$ cat config.mk
export PLATFORM = ihp-sg13g2
export DESIGN_NAME = scan_layer_scheduler
export DESIGN_NICKNAME = d
export VERILOG_FILES = /design/src/rtl/scan_layer_scheduler.sv
export SDC_FILE = /design/constraint.sdc
export NUM_CORES = 1
export LEC_CHECK = 0
export BUFFER_PORTS_ARGS = -buffer_cell sg13g2_buf_2
export CAP_MARGIN = 20
export CORE_MARGIN = 20
export CORE_UTILIZATION = 52
export CTS_CLUSTER_DIAMETER = 120
export DETAILED_ROUTE_END_ITERATION = 12
export PLACE_DENSITY = 0.78
export SLEW_MARGIN = 15
export SYNTH_ARGS = -nofsm -noshare
export SYNTH_HDL_FRONTEND = slang
export SYNTH_SLANG_ARGS = --single-unit
$ cat constraint.sdc
create_clock -name clk -period 1.2 [get_ports clk]
set_input_delay 0.24 -clock clk [delete_from_list [all_inputs] [get_ports clk]]
set_output_delay 0.24 -clock clk [all_outputs]
set_load 0.05 [all_outputs]
$ cat src/rtl/scan_layer_scheduler.sv
// Layer sequencer and tile-fetch scheduler for the column scanner.
// Optional stall counter is built when SCAN_SCHED_STALL_CNT_EN is defined.
module scan_layer_scheduler #(
   parameter int NUM_LAYERS = 8,
   parameter int OUT_H      = 112,
   parameter int TILE_H     = 6,
   parameter int K          = 3,
   localparam int AW        = $clog2(NUM_LAYERS),
   localparam int RW        = $clog2(OUT_H)
) (
   input  logic          clk,
   input  logic          rst_n,
   input  logic          cfg_wr_en,
   input  logic [AW-1:0] cfg_wr_addr,
   input  logic [16:0]   cfg_wr_data,
   input  logic          run,
   input  logic [AW:0]   num_layers,
   output logic [7:0]    scan_cfg_w,
   output logic [7:0]    scan_cfg_h,
   output logic          scan_stride2_en,
   output logic          scan_start,
   input  logic          scan_tile_start,
   input  logic [RW-1:0] scan_tile_row,
   input  logic          scan_done,
   output logic          buffer_ready,
   output logic          fetch_req,
   output logic [RW-1:0] fetch_row,
   input  logic          fetch_ack,
   output logic          busy,
   output logic          done,
   output logic [AW-1:0] layer_idx,
   output logic          err_overrun,
   output logic [31:0]   stall_cycles,
   output logic [2:0]    state_dbg
);

   typedef enum logic [2:0] {S_IDLE, S_LOAD, S_RUN, S_NEXT, S_FIN} state_t;

   localparam int            STEP_I = TILE_H - K + 1;
   localparam logic [RW-1:0] STEP1  = RW'(STEP_I);
   localparam logic [RW-1:0] STEP2  = RW'(2 * STEP_I);
   localparam logic [AW:0]   MAX_NL = (AW+1)'(NUM_LAYERS);

   logic [16:0] tbl [NUM_LAYERS];
   logic [16:0] entry;

   state_t        state_q, state_d;
   logic [AW-1:0] layer_idx_q, layer_idx_d;
   logic [AW:0]   num_q, num_d;
   logic [7:0]    cfg_w_q, cfg_w_d, cfg_h_q, cfg_h_d;
   logic          cfg_s2_q, cfg_s2_d;
   logic          scan_start_q, scan_start_d;
   logic          fetch_req_q, fetch_req_d;
   logic [RW-1:0] fetch_row_q, fetch_row_d;
   logic          outst_q, outst_d, pend_q, pend_d;
   logic [1:0]    ready_q, ready_d;
   logic [RW-1:0] next_row_q, next_row_d, row_seen_q, row_seen_d;
   logic          busy_q, busy_d, done_q, done_d, err_q, err_d;

   logic          ack_ok, consume, overrun, want;
   logic [RW-1:0] step;

   // Table has no reset so its contents survive rst_n; writes are blocked while busy.
   always_ff @(posedge clk) begin
      if (cfg_wr_en && !busy_q) tbl[cfg_wr_addr] <= cfg_wr_data;
   end

   assign entry   = tbl[layer_idx_q];
   assign step    = cfg_s2_q ? STEP2 : STEP1;
   assign ack_ok  = fetch_ack && outst_q;
   assign consume = (scan_tile_row != row_seen_q);
   assign overrun = scan_tile_start && (pend_q || (ready_q == 2'd2));
   assign want    = pend_q || (scan_tile_start && !overrun);

   // Loader handshake: fetch_req is a level held from issue until the one-cycle
   // fetch_ack; an ack with no fetch outstanding is ignored.
   always_comb begin
      state_d      = state_q;
      layer_idx_d  = layer_idx_q;
      num_d        = num_q;
      cfg_w_d      = cfg_w_q;
      cfg_h_d      = cfg_h_q;
      cfg_s2_d     = cfg_s2_q;
      scan_start_d = 1'b0;
      fetch_req_d  = fetch_req_q;
      fetch_row_d  = fetch_row_q;
      outst_d      = outst_q;
      pend_d       = pend_q;
      ready_d      = ready_q;
      next_row_d   = next_row_q;
      row_seen_d   = scan_tile_row;
      busy_d       = busy_q;
      done_d       = 1'b0;
      err_d        = err_q;
      case (state_q)
         S_IDLE: begin
            if (run) begin
               err_d = 1'b0;
               if (num_layers == '0) begin
                  done_d = 1'b1;
               end else begin
                  layer_idx_d = '0;
                  num_d       = (num_layers > MAX_NL) ? MAX_NL : num_layers;
                  busy_d      = 1'b1;
                  state_d     = S_LOAD;
               end
            end
         end
         S_LOAD: begin
            cfg_w_d     = entry[7:0];
            cfg_h_d     = entry[15:8];
            cfg_s2_d    = entry[16];
            ready_d     = 2'd0;
            pend_d      = 1'b0;
            outst_d     = 1'b0;
            fetch_req_d = 1'b0;
            next_row_d  = '0;
            if (entry[7:0] == 8'd0 || entry[15:8] == 8'd0) begin
               state_d = S_NEXT;
            end else begin
               scan_start_d = 1'b1;
               state_d      = S_RUN;
            end
         end
         S_RUN: begin
            if (overrun) err_d = 1'b1;
            if (scan_done) begin
               fetch_req_d = 1'b0;
               outst_d     = 1'b0;
               pend_d      = 1'b0;
               state_d     = S_NEXT;
            end else begin
               pend_d = want;
               if (want && !outst_q && ready_q != 2'd2) begin
                  fetch_req_d = 1'b1;
                  fetch_row_d = next_row_q;
                  outst_d     = 1'b1;
                  pend_d      = 1'b0;
                  next_row_d  = next_row_q + step;
               end
               if (ack_ok) begin
                  fetch_req_d = 1'b0;
                  outst_d     = 1'b0;
               end
               case ({ack_ok, consume})
                  2'b10:   if (ready_q != 2'd2) ready_d = ready_q + 2'd1;
                  2'b01:   if (ready_q != 2'd0) ready_d = ready_q - 2'd1;
                  default: ready_d = ready_q;
               endcase
            end
         end
         S_NEXT: begin
            layer_idx_d = layer_idx_q + AW'(1);
            if ((AW+1)'(layer_idx_q) + (AW+1)'(1) == num_q) begin
               done_d  = 1'b1;
               busy_d  = 1'b0;
               state_d = S_FIN;
            end else begin
               state_d = S_LOAD;
            end
         end
         S_FIN:   state_d = S_IDLE;
         default: state_d = S_IDLE;
      endcase
   end

   always_ff @(posedge clk or negedge rst_n) begin
      if (!rst_n) begin
         state_q      <= S_IDLE;
         layer_idx_q  <= '0;
         num_q        <= '0;
         cfg_w_q      <= '0;
         cfg_h_q      <= '0;
         cfg_s2_q     <= 1'b0;
         scan_start_q <= 1'b0;
         fetch_req_q  <= 1'b0;
         fetch_row_q  <= '0;
         outst_q      <= 1'b0;
         pend_q       <= 1'b0;
         ready_q      <= 2'd0;
         next_row_q   <= '0;
         row_seen_q   <= '0;
         busy_q       <= 1'b0;
         done_q       <= 1'b0;
         err_q        <= 1'b0;
      end else begin
         state_q      <= state_d;
         layer_idx_q  <= layer_idx_d;
         num_q        <= num_d;
         cfg_w_q      <= cfg_w_d;
         cfg_h_q      <= cfg_h_d;
         cfg_s2_q     <= cfg_s2_d;
         scan_start_q <= scan_start_d;
         fetch_req_q  <= fetch_req_d;
         fetch_row_q  <= fetch_row_d;
         outst_q      <= outst_d;
         pend_q       <= pend_d;
         ready_q      <= ready_d;
         next_row_q   <= next_row_d;
         row_seen_q   <= row_seen_d;
         busy_q       <= busy_d;
         done_q       <= done_d;
         err_q        <= err_d;
      end
   end

   assign buffer_ready    = (state_q == S_RUN) && (ready_q != 2'd0);
   assign scan_cfg_w      = cfg_w_q;
   assign scan_cfg_h      = cfg_h_q;
   assign scan_stride2_en = cfg_s2_q;
   assign scan_start      = scan_start_q;
   assign fetch_req       = fetch_req_q;
   assign fetch_row       = fetch_row_q;
   assign busy            = busy_q;
   assign done            = done_q;
   assign layer_idx       = layer_idx_q;
   assign err_overrun     = err_q;
   assign state_dbg       = state_q;

`ifdef SCAN_SCHED_STALL_CNT_EN
   logic [31:0] stall_q, stall_d;

   always_comb begin
      stall_d = stall_q;
      if (state_q == S_IDLE && run) begin
         stall_d = '0;
      end else if (state_q == S_RUN && !buffer_ready && stall_q != 32'hFFFF_FFFF) begin
         stall_d = stall_q + 32'd1;
      end
   end

   always_ff @(posedge clk or negedge rst_n) begin
      if (!rst_n) stall_q <= '0;
      else        stall_q <= stall_d;
   end

   assign stall_cycles = stall_q;
`else
   assign stall_cycles = 32'd0;
`endif

endmodule

# Word level (Yosys, flattened, before mapping)
# Memories as Yosys holds them, arrays and structs flattened.
# Cells that the tools add are included.
[op_classes] reduce_logical=30 bitwise_logic=2 n_eq_ne=20 n_lt_le_gt_ge=1 n_addsub=5 n_mux=41
[ops] op="1-bit 2-to-1 mux" n=18
[ops] op="3-bit 2-to-1 mux" n=6
[ops] op="3-bit AND reduction" n=6
[ops] op="8-bit logical NOT" n=2
[ops] op="2-bit inequality test, second input constant" n=8
[ops] op="7-bit 2-to-1 mux" n=2
[ops] op="7-bit case mux with 2 select lines" n=1
[ops] op="3-bit case mux with 4 select lines" n=1
[ops] op="1-bit case mux with 2 select lines" n=5
[ops] op="4-bit 2-to-1 mux" n=2
[ops] op="2-bit case mux with 2 select lines" n=2
[ops] op="2-bit nonzero test" n=4
[ops] op="7-bit by 4-bit adder with 7-bit output" n=1
[ops] op="1-bit logical AND" n=7
[ops] op="7-bit inequality test" n=1
[ops] op="3-bit by 2-bit == test with 1-bit output, second input constant" n=2
[ops] op="2-bit 2-to-1 mux" n=3
[ops] op="3-bit inequality test, second input constant" n=2
[ops] op="3-bit case mux with 2 select lines" n=1
[ops] op="5-bit AND reduction" n=1
[ops] op="3-bit by 1-bit adder with 4-bit output, second input constant" n=1
[ops] op="2-bit == test, second input constant" n=2
[ops] op="4-bit == test" n=1
[ops] op="4-bit greater-than comparator, second input constant" n=1
[ops] op="other kinds (14)" n=19
[totals] regBits=56 mem_count=1 out_inout_bits=68 mem_bits_rw=136 input_bits=38 word_cells=116
[mem_list] memory="tbl" words=8 width=17 rd=1 rd_ports_with_merged_regs=0 write_ports=1 line="44" rtl="logic [16:0] tbl [NUM_LAYERS];"

# Longest topological paths before layout
# Gate-level depths: netlist (run 1).
[depth] word_depth=12 ltp_mapped=8

# Least setup slack after synthesis (run 1)
# Ideal clock, no wire load.
[synth_timing] path_kind="register to register" startpoint="register layer_idx_q[0] (netlist: layer_idx[0])" endpoint="register state_q[0] (netlist: state_dbg[0])" synth_period_minus_slack_ns=1.422 setup_slack_ns=-0.222 required_ns=1.062 t_arrival_ns=1.284 setup_ns=0.138 stages_incl_launch_ff=8 n_path_buf=2 cell_sequence="dfrbpq_1 -> buf_16 -> buf_16 -> mux4_1 -> mux2_1 -> nor4_2 -> a22oi_1 -> a221oi_1"
[synth_via] elab_chain_len=5 elab_cells_between_ends=9 classes_between="1 x add/sub; 1 x eq/ne; 3 x mux; 3 x reduce/logical; 1 x memory"
[synth_rtl] item="from (decl)" line="48" rtl="logic [AW-1:0] layer_idx_q, layer_idx_d;"
[synth_rtl] item="from (signal assigned)" line="188" rtl="layer_idx_q <= layer_idx_d;"
[synth_rtl] item="memory 8 x 17 bit"
[synth_rtl] item="8-bit logical NOT" line="118" rtl="if (entry[7:0] == 8'd0 || entry[15:8] == 8'd0) begin"
[synth_rtl] item="1-bit logical OR" line="118"
[synth_rtl] item="1-bit 2-to-1 mux" line="118"
[synth_rtl] item="3-bit case mux with 4 select lines *" line="95" rtl="case (state_q)"
[synth_rtl] item="to (signal assigned)" line="187" rtl="state_q <= state_d;"
[synth_rtl] item="to (decl)" line="47" rtl="state_t state_q, state_d;"
# Every way passes the cells marked *; elsewhere a longest branch is shown, timed or not.
# A chain may end at the register's enable or synchronous reset.

# Worst setup path in the final report (run 1)
# Ends and elaborated chain as after synthesis.

==> reports/qor.txt, run 1 <==
max_cap viols -> 0
H-tree depth -> 5
Die Footprint -> 0.0466 mm2
grt ovf -> 0
Placed Area -> 0.0182 mm2
Synth Instances -> 626
GR peak layer -> Metal2
initial antenna violation count -> 0
GR Util All Layers -> 8.34%
yosys warns -> 1
CP endpoint kind -> register
Tmin final -> 1480 ps
CP required -> 1430 ps
DRT iter0 DRCs -> 260
Routed WL per cell -> 30.5 um
synthesized cell area -> 0.0161 mm2
area grow syn2layout -> 26.2%
crit path launch type -> register
share of post-route cells with drive strength above 1 -> 20.3%
post-route ant nets -> 0
clk buf depth -> 3
DR pass1 iterations -> 4
Arr. time, crit path -> 1710 ps
sequential element share of the synthesized area -> 57.3%
max incr delay on CP -> 270 ps
max-fanout violation count -> 1
Antenna diodes -> 0
commonest non-fill, non-tap cell in the layout -> dfrbpq_1
FF-to-FF path depth -> 7
CTS clk-pin slew, worst paths -> 30 ps
DRC viols -> 0
Tcrit/Tclk final -> 124%
Avg Cell Area, Syn -> 25.7 um2
pwr/cell area -> 1320 mW/mm2
worst-path fanout max -> 8
Worst-Skew Late Latency -> 370 ps
final core occ -> 67.9%
failing checks -> max-fanout violations, negative setup slack
via/cell ratio -> 5.79
largest net degree at the start of global routing -> 17
CTS buffer count -> 49
final setup skew -> 6.99 ps
leak pwr -> 779 nW
Final Routed Wirelength -> 29200 um
register area -> 0.00922 mm2
vias in the first global route -> 6041
die height -> 216 um
Hold Violations, Final -> 0
Hold Path Class -> input pin to register
slew margin rel. -> 90.2%
Slowest cell on crit path -> dfrbpq_2
cells along the critical path -> buf_1 > buf_1 > mux4_1 > mux2_1 > nor4_2 > a22oi_1 > a221oi_1
input/output buffers -> 71
cell mode on critical path -> buf_1
crit path kind -> register to register
Clock Root Buffer -> buf_8
fin nets -> 994
setup ws final -> -282 ps
area of the multi-input gates -> 0.00593 mm2
first-pass GRT wire length -> 43900 um
worst slew pin tran -> 247 ps
Rows -> 45
synthesis-stage register bit count -> 188
Layout fillers -> 1240
GR Util Metal2 -> 21.2%
CTS tree -> built
Initial Utilization -> 53.8%
final setup vio count -> 7
status -> finished with violations
DIE WIDTH -> 216 um
Peak Freq -> 675 MHz
commonest non-fill, non-tap cells in the layout -> dfrbpq_1, mux2_1, tiehi
Post-synth top flop -> dfrbpq_1
post-DP HPWL -> 21900 um
num ports -> 106
Post-Layout Inst Area -> 0.0203 mm2
RSZ-0062 raised after global routing -> yes
Netlist cell types -> 36
grt Metal3 use -> 13.0%
hold depth -> 3
vias -> 5551
maximum vdd ir drop -> 8.91 mV
Metal4 usage -> 0.0573%
Slew Viols, Final -> 0
GPL Wtd Cong -> 0.501
Taps Inserted -> 0
CTS Sinks -> 188
Core ar. -> 0.0299 mm2
-- critical path, delay by kind of cell (launching register included) --
| kind | cells | cell delay (ps) |
|---|---|---|
| compound gates | 2 | 330 |
| buf+inv | 2 | 220 |
| flops | 1 | 270 |
| mux | 2 | 370 |
| simple gates | 1 | 160 |
-- per-layer routing --
metal / share of wire, % / routed length, um / vias to the layer above
Metal1: - / - / 2879
Metal3: 44 / 12900 / 102
Metal4: 2.5 / 720 / 0
Metal2: 53 / 15600 / 2570
Metal5: 0 / 0 / -
-- power by group --
| group | switching [mW] | internal (mW) | total [mW] |
|---|---|---|---|
| registers | 1.14 | 12.3 | 13.4 |
| clock network | 1.91 | 3.97 | 5.88 |
| logic | 3.16 | 4.38 | 7.55 |
| total | 6.22 | 20.6 | 26.8 |
-- flip-flops by register name (all words and copies together) (netlist names) --
name,count
tbl,136
scan_cfg_h,8
scan_cfg_w,8
row_seen_q,7
fetch_row,5
next_row_q,5
num_q,4
layer_idx,3
state_dbg,3
ready_q,2
busy,1
done,1
err_overrun,1
outst_q,1
pend_q,1
scan_start,1
scan_stride2_en,1
-- worst paths after layout --
kind,from,slack (ps),to
max reg2reg,layer_idx[0],-280,state_dbg[0]
max,layer_idx[0],-280,state_dbg[0]
min,scan_tile_start,90,err_overrun
min in group asynchronous,rst_n,100,busy
min reg2reg,fetch_row[5],280,fetch_row[5]
max in group asynchronous,rst_n,720,scan_cfg_w[0]
-- through the flow --
stage               setup TNS, ps  cells  hold slack (ps)  worst slack (ps)  power (mW)
floorplan                    -124    794              272             -93.9        18.5
global placement           -19020    877              273              -180        20.2
detailed placement         -20130    877              276              -217        20.4
CTS                          -547    947             54.5              -241        26.6
global route                -1250    959             67.0              -327        27.8
finish                       -640    959             91.5              -282        26.8
-- area by class of cell --
type | count | area share (%)
Sequential cell | 188 | 45.4
Multi-Input combinational cell | 344 | 29.3
Timing Repair Buffer | 199 | 11.5
Clock buffer | 50 | 7.45
Tie cell | 170 | 6.08
Inverter | 4 | 0.134
Clock inverter | 4 | 0.107
-- cell usage after synthesis, drive strengths merged (4+ instances only) --
library cell,count,area [um2]
xnor2,11,160
nor2b,12,109
nand3,5,45.4
nor3,7,78.0
buf,88,960
mux4,35,1330
nor2,26,192
nand2b,10,90.7
nor4,8,142
o21ai,13,118
inv,4,23.6
nand2,13,98.0
a21oi,8,72.6
mux2,176,3190
dfrbpq,188,9210
-- kinds of logic (layout without fill, tap and decap cells) --
logic type | after synthesis | in the layout | share of synthesized area, %
muxes | 211 | 211 | 28.2
DFF | 188 | 188 | 57.3
buffers and inverters | 92 | 257 | 6.12
and+or+nand+nor | 91 | 91 | 5.39
AOI/OAI and AO/OA | 28 | 28 | 1.71
xor gates and xnor gates | 14 | 14 | 1.26
other | 2 | 170 | 0.0903
-- what timing repair did --
action	4_1_cts	5_1_grt
pin swaps	4	14
hold buffers	7	0
endpoints found under the setup margin	112	140
gates resized for setup	20	23
setup buffers	9	18
hold endpoints to repair	7	0
Note: power is estimated with default switching activity, not from simulation.
==> run 2: changes to the inputs <==
SETUP_SLACK_MARGIN = 0.02   (was not set)
==> run 2 against run 1 <==
The flow still finishes with violations (max-fanout violations, negative setup slack). Sequential share of layout area down 0.53 points. Worst hold slack worse by 21 ps. Sequential power about the same. Wire length up 2.2%. First-iteration DRC count up 20%. Utilization up 0.83 points. Combinational power up 1%. Die area unchanged. Power up 0.50%. Critical endpoint unchanged. Largest power group unchanged.
==> reports/qor.txt, run 2 (same netlist as run 1, synthesis figures left out) <==
status -> finished with violations (unchanged)
failing checks -> max-fanout violations, negative setup slack (unchanged)
Tcrit/Tclk final -> 118% (was 124%)
fin nets -> 997 (was 994)
DRC viols -> 0 (unchanged)
DR pass1 iterations -> 4 (unchanged)
slew margin rel. -> 88.7% (was 90.2%)
final core occ -> 68.7% (was 67.9%)
worst-path fanout max -> 7 (was 8)
final setup skew -> 15.3 ps (was 6.99 ps)
Reg2Reg Setup Slack -> -220 ps (was -280 ps)
Worst R2R End -> state_dbg[0] (unchanged)
hold path endpoint -> err_overrun (unchanged)
Layout fillers -> 1209 (was 1240)
clk buf depth -> 3 (unchanged)
post-DP HPWL -> 21700 um (was 21900 um)
DRT iter0 DRCs -> 312 (was 260)
Slew Viols, Final -> 0 (unchanged)
RSZ-0062 raised after global routing -> yes (unchanged)
leak pwr -> 772 nW (was 779 nW)
worst slew pin tran -> 283 ps (was 247 ps)
Arr. time, crit path -> 1660 ps (was 1710 ps)
Final Routed Wirelength -> 29900 um (was 29200 um)
crit path launch type -> register (unchanged)
max_cap viols -> 0 (unchanged)
CP endpoint kind -> register (unchanged)
Fin Setup TNS -> -469 ps (was -640 ps)
FF-to-FF path depth -> 7 (unchanged)
Initial Utilization -> 53.8% (unchanged)
CTS tree -> built (unchanged)
first-pass GRT wire length -> 43800 um (was 43900 um)
Hold Path Origin -> scan_tile_start (unchanged)
Biggest register -> tbl (unchanged)
DIE WIDTH -> 216 um (unchanged)
Core ar. -> 0.0299 mm2 (unchanged)
crit path kind -> register to register (unchanged)
max-fanout violation count -> 1 (unchanged)
Hold Violations, Final -> 0 (unchanged)
Routed WL per cell -> 31.0 um (was 30.5 um)
die height -> 216 um (unchanged)
post-place setup slack -> -256 ps (was -217 ps)
Taps Inserted -> 0 (unchanged)
pwr/cell area -> 1310 mW/mm2 (was 1320 mW/mm2)
CTS clk-pin slew, worst paths -> 30 ps (about the same)
Worst-Skew Late Latency -> 380 ps (was 370 ps)
Tmin final -> 1420 ps (was 1480 ps)
max incr delay on CP -> 260 ps (was 270 ps)
area grow syn2layout -> 27.7% (was 26.2%)
Rows -> 45 (unchanged)
vias in the first global route -> 6102 (was 6041)
setup ws final -> -217 ps (was -282 ps)
CTS Sinks -> 188 (unchanged)
share of post-route cells with drive strength above 1 -> 22.4% (was 20.3%)
Metal4 wire length -> 699 um (was 720 um)
initial antenna violation count -> 0 (unchanged)
grt ovf -> 0 (unchanged)
maximum vdd ir drop -> 13.5 mV (was 8.91 mV)
via/cell ratio -> 5.83 (was 5.79)
Die Footprint -> 0.0466 mm2 (unchanged)
Peak Freq -> 706 MHz (was 675 MHz)
total power -> 27.0 mW (was 26.8 mW)
GPL Wtd Cong -> 0.504 (was 0.501)
Antenna diodes -> 0 (unchanged)
hold depth -> 3 (unchanged)
num ports -> 106 (unchanged)
cell mode on critical path -> buf_8 (was buf_1)
wire length on Metal2 -> 16100 um (was 15600 um)
largest net degree at the start of global routing -> 17 (unchanged)
post-route ant nets -> 0 (unchanged)
CP required -> 1440 ps (was 1430 ps)
cells along the critical path -> buf_8 > buf_8 > mux4_1 > mux2_1 > nor4_2 > a22oi_1 > a221oi_1 (was buf_1 > buf_1 > mux4_1 > mux2_1 > nor4_2 > a22oi_1 > a221oi_1)
commonest non-fill, non-tap cells in the layout -> dfrbpq_1, mux2_1, tiehi (unchanged)
Clock Root Buffer -> buf_8 (unchanged)
H-tree depth -> 5 (unchanged)
commonest non-fill, non-tap cell in the layout -> dfrbpq_1 (unchanged)
max reg flops -> 136 (unchanged)
final setup vio count -> 5 (was 7)
GR Util All Layers -> 8.36% (was 8.34%)
input/output buffers -> 71 (unchanged)
Hold Path Class -> input pin to register (unchanged)
Metal3 wire length -> 13100 um (was 12900 um)
vias -> 5612 (was 5551)
CTS buffer count -> 49 (unchanged)
Slowest cell on crit path -> dfrbpq_2 (unchanged)
FF-to-FF Start -> layer_idx[0] (unchanged)
## run 2: what timing repair did
item | in CTS | in global routing
hold endpoints to repair | 7 | 0
pin swaps | 7 | 20
hold buffers | 7 | 0
resized for setup | 24 | 39
setup buffers | 14 | 23
endpoints found under the setup margin | 96 | 136
## run 2: metal layers
metal	vias up	part of all wire [%]	GRT usage, %
Metal5	-	0	0
Metal4	0	2.3	0.124
Metal3	120	44	13.2
Metal2	2615	54	21.0
Metal1	2877	-	-
## run 2: area by class of cell
type | count | area (um2) | share of cell area [%]
clock buffer | 51 | 1520 | 7.40
inverter | 4 | 27.2 | 0.133
timing repair buffer | 202 | 2540 | 12.4
sequential | 188 | 9220 | 44.9
tie | 170 | 1230 | 6.01
multi-input combinational | 344 | 5970 | 29.1
clock inverter | 4 | 21.8 | 0.106
## run 2: power by group
| part | switching [mW] | total [mW] | internal (mW) |
|---|---|---|---|
| Clock | 1.94 | 5.92 | 3.98 |
| Combinational | 3.23 | 7.66 | 4.43 |
| Sequential | 1.13 | 13.4 | 12.3 |
## run 2: worst max path at each step
stage                       startpoint           end  slack (ps)  cells after the start
final                     layer_idx[0]  state_dbg[0]        -220                      7
after global routing      layer_idx[0]  state_dbg[0]        -250                      6
after CTS                 layer_idx[0]  state_dbg[0]        -190                      6
after detailed placement  layer_idx[0]  state_dbg[0]        -260                      6
after global placement    layer_idx[0]  state_dbg[0]        -190                      6
after floorplan           layer_idx[0]  state_dbg[0]         -90                      7
## run 2: per-stage QoR
step           instance area (um2)  hold slack (ps)  cells
3_5_place_dp                 18200              280    868
4_1_cts                      20100             41.6    944
3_3_place_gp                 18200              274    868
5_1_grt                      20500             66.4    963
6_report                     20500             70.5    963
2_1_floorplan                17400              272    794
## run 2: critical path, delay by kind of cell (launching register included)
kind,cells,cell delay [ps]
buffers and inverters,2,200
multiplexers,2,360
flip-flops,1,260
AND/OR/NAND/NOR,1,150
AO/OA/AOI/OAI,2,330
==> run 3: changes to the inputs <==
CORE_UTILIZATION = 58   (was 52)
PLACE_DENSITY = 0.83   (was 0.78)
clock period = 1.8 ns   (was 1.2 ns; I/O delays follow)
==> run 3 against run 2 <==
The run ends with max-fanout violations unresolved. Sequential share of layout area rose by 3.7 points. Critical path depth decreased by 3. Non-clock buffer count shrank 79. Sequential power down 34%. Wire length down 4.8%. Count of clock-buffer cells in the layout down 2. First-iteration DRC count fell by 26%. Largest cell class unchanged. Global-route usage rose by 0.72 points. Cell count down 8.4%. Largest power group unchanged. Power down 36%. Clock skew shrank 8.0 ps. Combinational power is 42% lower. Critical endpoint is now layer_idx[0].
==> reports/qor.txt, run 3 (same netlist as run 1, synthesis figures left out) <==
status -> finished with violations (unchanged)
failing checks -> max-fanout violations (was max-fanout violations, negative setup slack)
CP required -> 1440 ps (about the same)
slew margin rel. -> 86.9% (was 88.7%)
hold path endpoint -> row_seen_q[6] (was err_overrun)
Slowest cell on crit path -> dfrbpq_1 (was dfrbpq_2)
initial antenna violation count -> 0 (unchanged)
FF-to-FF path depth -> 7 (unchanged)
Taps Inserted -> 0 (unchanged)
Die Footprint -> 0.0426 mm2 (was 0.0466 mm2)
Tmin final -> 1680 ps
placed cells -> 829 (was 868)
DR pass1 iterations -> 4 (unchanged)
cells along the critical path -> buf_2 > buf_1 > buf_2 > buf_2 (was buf_8 > buf_8 > mux4_1 > mux2_1 > nor4_2 > a22oi_1 > a221oi_1)
clk buf depth -> 3 (unchanged)
Final Routed Wirelength -> 28400 um (was 29900 um)
Hold Path Class -> input pin to register (unchanged)
post-route ant nets -> 0 (unchanged)
commonest non-fill, non-tap cell in the layout -> dfrbpq_1 (unchanged)
Arr. time, crit path -> 1320 ps (was 1660 ps)
Metal4 wire length -> 939 um (was 699 um)
vias in the first global route -> 5925 (was 6102)
Routed WL per cell -> 32.2 um (was 31.0 um)
GPL Wtd Cong -> 0.623 (was 0.504)
DRT iter0 DRCs -> 230 (was 312)
Biggest register -> tbl (unchanged)
H-tree depth -> 5 (unchanged)
Rows -> 43 (was 45)
largest net degree at the start of global routing -> 17 (unchanged)
Metal3 wire length -> 13300 um (was 13100 um)
num ports -> 106 (unchanged)
CTS Sinks -> 188 (unchanged)
RSZ-0062 raised after global routing -> no (was yes)
Core ar. -> 0.0270 mm2 (was 0.0299 mm2)
worst-path fanout max -> 8 (was 7)
fin nets -> 918 (was 997)
max_cap viols -> 0 (unchanged)
Slew Viols, Final -> 0 (unchanged)
Worst R2R End -> state_dbg[0] (unchanged)
CTS tree -> built (unchanged)
grt ovf -> 0 (unchanged)
Antenna diodes -> 0 (unchanged)
FF-to-FF Start -> layer_idx[2] (was layer_idx[0])
share of post-route cells with drive strength above 1 -> 16.7% (was 22.4%)
Non-Filler Instances -> 882 (was 963)
GR Util All Layers -> 9.08% (was 8.36%)
max incr delay on CP -> 190 ps (was 260 ps)
Fin Setup TNS -> 0 ps (was -469 ps)
final setup skew -> 7.38 ps (was 15.3 ps)
worst slew pin tran -> 328 ps (was 283 ps)
crit path launch type -> register (unchanged)
first-pass GRT wire length -> 43800 um (about the same)
commonest non-fill, non-tap cells in the layout -> dfrbpq_1, mux2_1, tiehi (unchanged)
Placed Area -> 0.0174 mm2 (was 0.0182 mm2)
final core occ -> 70.2% (was 68.7%)
via/cell ratio -> 6.09 (was 5.83)
max-fanout violation count -> 1 (unchanged)
CTS buffer count -> 49 (unchanged)
Post-Layout Inst Area -> 0.0189 mm2 (was 0.0205 mm2)
max reg flops -> 136 (unchanged)
hold depth -> 1 (was 3)
Hold Violations, Final -> 0 (unchanged)
crit path kind -> register to output pin (was register to register)
DIE WIDTH -> 207 um (was 216 um)
Reg2Reg Setup Slack -> 220 ps (was -220 ps)
highest metal used -> Metal4 (unchanged)
Initial Utilization -> 59.6% (was 53.8%)
final setup vio count -> 0 (was 5)
wire length on Metal2 -> 14200 um (was 16100 um)
vias -> 5367 (was 5612)
pwr/cell area -> 904 mW/mm2 (was 1310 mW/mm2)
Layout fillers -> 1069 (was 1209)
CP endpoint kind -> output pin (was register)
cell mode on critical path -> buf_2 (was buf_8)
Tcrit/Tclk final -> 93.3%
Clock Root Buffer -> buf_8 (unchanged)
area grow syn2layout -> 17.8% (was 27.7%)
DRC viols -> 0 (unchanged)
maximum vdd ir drop -> 14.7 mV (was 13.5 mV)
die height -> 207 um (was 216 um)
Hold Path Origin -> scan_tile_row[6] (was scan_tile_start)
input/output buffers -> 71 (unchanged)
post-DP HPWL -> 21500 um (was 21700 um)
Peak Freq -> 596 MHz
Worst-Skew Late Latency -> 370 ps (was 380 ps)
leak pwr -> 655 nW (was 772 nW)
CTS clk-pin slew, worst paths -> 30 ps (about the same)
## run 3: changes by cell type in the layout (fill, tap and decap cells not counted), sizes merged
cell,delta
dlygate4sd3,-6
buf,-74
dlygate4sd2,-1
## run 3: repair_timing
action	CTS	global route
gates resized for setup	1	0
endpoints found under the hold margin	0	0
hold buffers	0	0
endpoints found under the setup margin	1	0
setup buffers	0	0
## run 3: area by class of cell
cell class                 count  area (um2)  area share (%)
clock buffer                  49        1500            7.94
clock inverter                 4        21.8           0.115
inverter                       4        23.6           0.124
multi-input combinational    344        5870            31.0
sequential                   188        9210            48.6
tie                          170        1230            6.51
timing repair buffer         123        1080            5.72
## run 3: worst max-delay path: cells and delay by family, from the launching register on
family   cells  cell delay (ps)
buf+inv      4              750
flops        1              190
## run 3: worst max-delay path by stage
stage	endpoint	start	depth (start not counted)	slack, ps
after global placement	tbl[0][11]	cfg_wr_en	6	230
final	layer_idx[0]	layer_idx[0]	4	120
after detailed placement	tbl[1][0]	cfg_wr_en	6	200
after floorplan	state_dbg[0]	layer_idx[0]	7	380
after CTS	layer_idx[0]	layer_idx[0]	4	110
after global routing	buffer_ready	state_dbg[1]	5	30
## run 3: through the flow
step | power [mW] | hold WS, ps | setup WS, ps
6_report | 17.1 | 89.7 | 121
5_1_grt | 17.8 | 51.3 | 32.1
4_1_cts | 17.2 | 64.1 | 107
3_5_place_dp | 13.2 | 282 | 195
3_3_place_gp | 13.0 | 275 | 226
2_1_floorplan | 12.3 | 299 | 378
## run 3: routing by layer
| metal | global-route usage, % | vias to the layer above |
|---|---|---|
| Metal1 | - | 2725 |
| Metal2 | 22.3 | 2521 |
| Metal3 | 14.7 | 121 |
| Metal4 | 0.179 | 0 |
| Metal5 | 0 | - |
## run 3: report_power, final
part | switching (mW) | internal, mW
registers | 0.705 | 8.08
clock network | 1.29 | 2.64
logic | 2.00 | 2.43
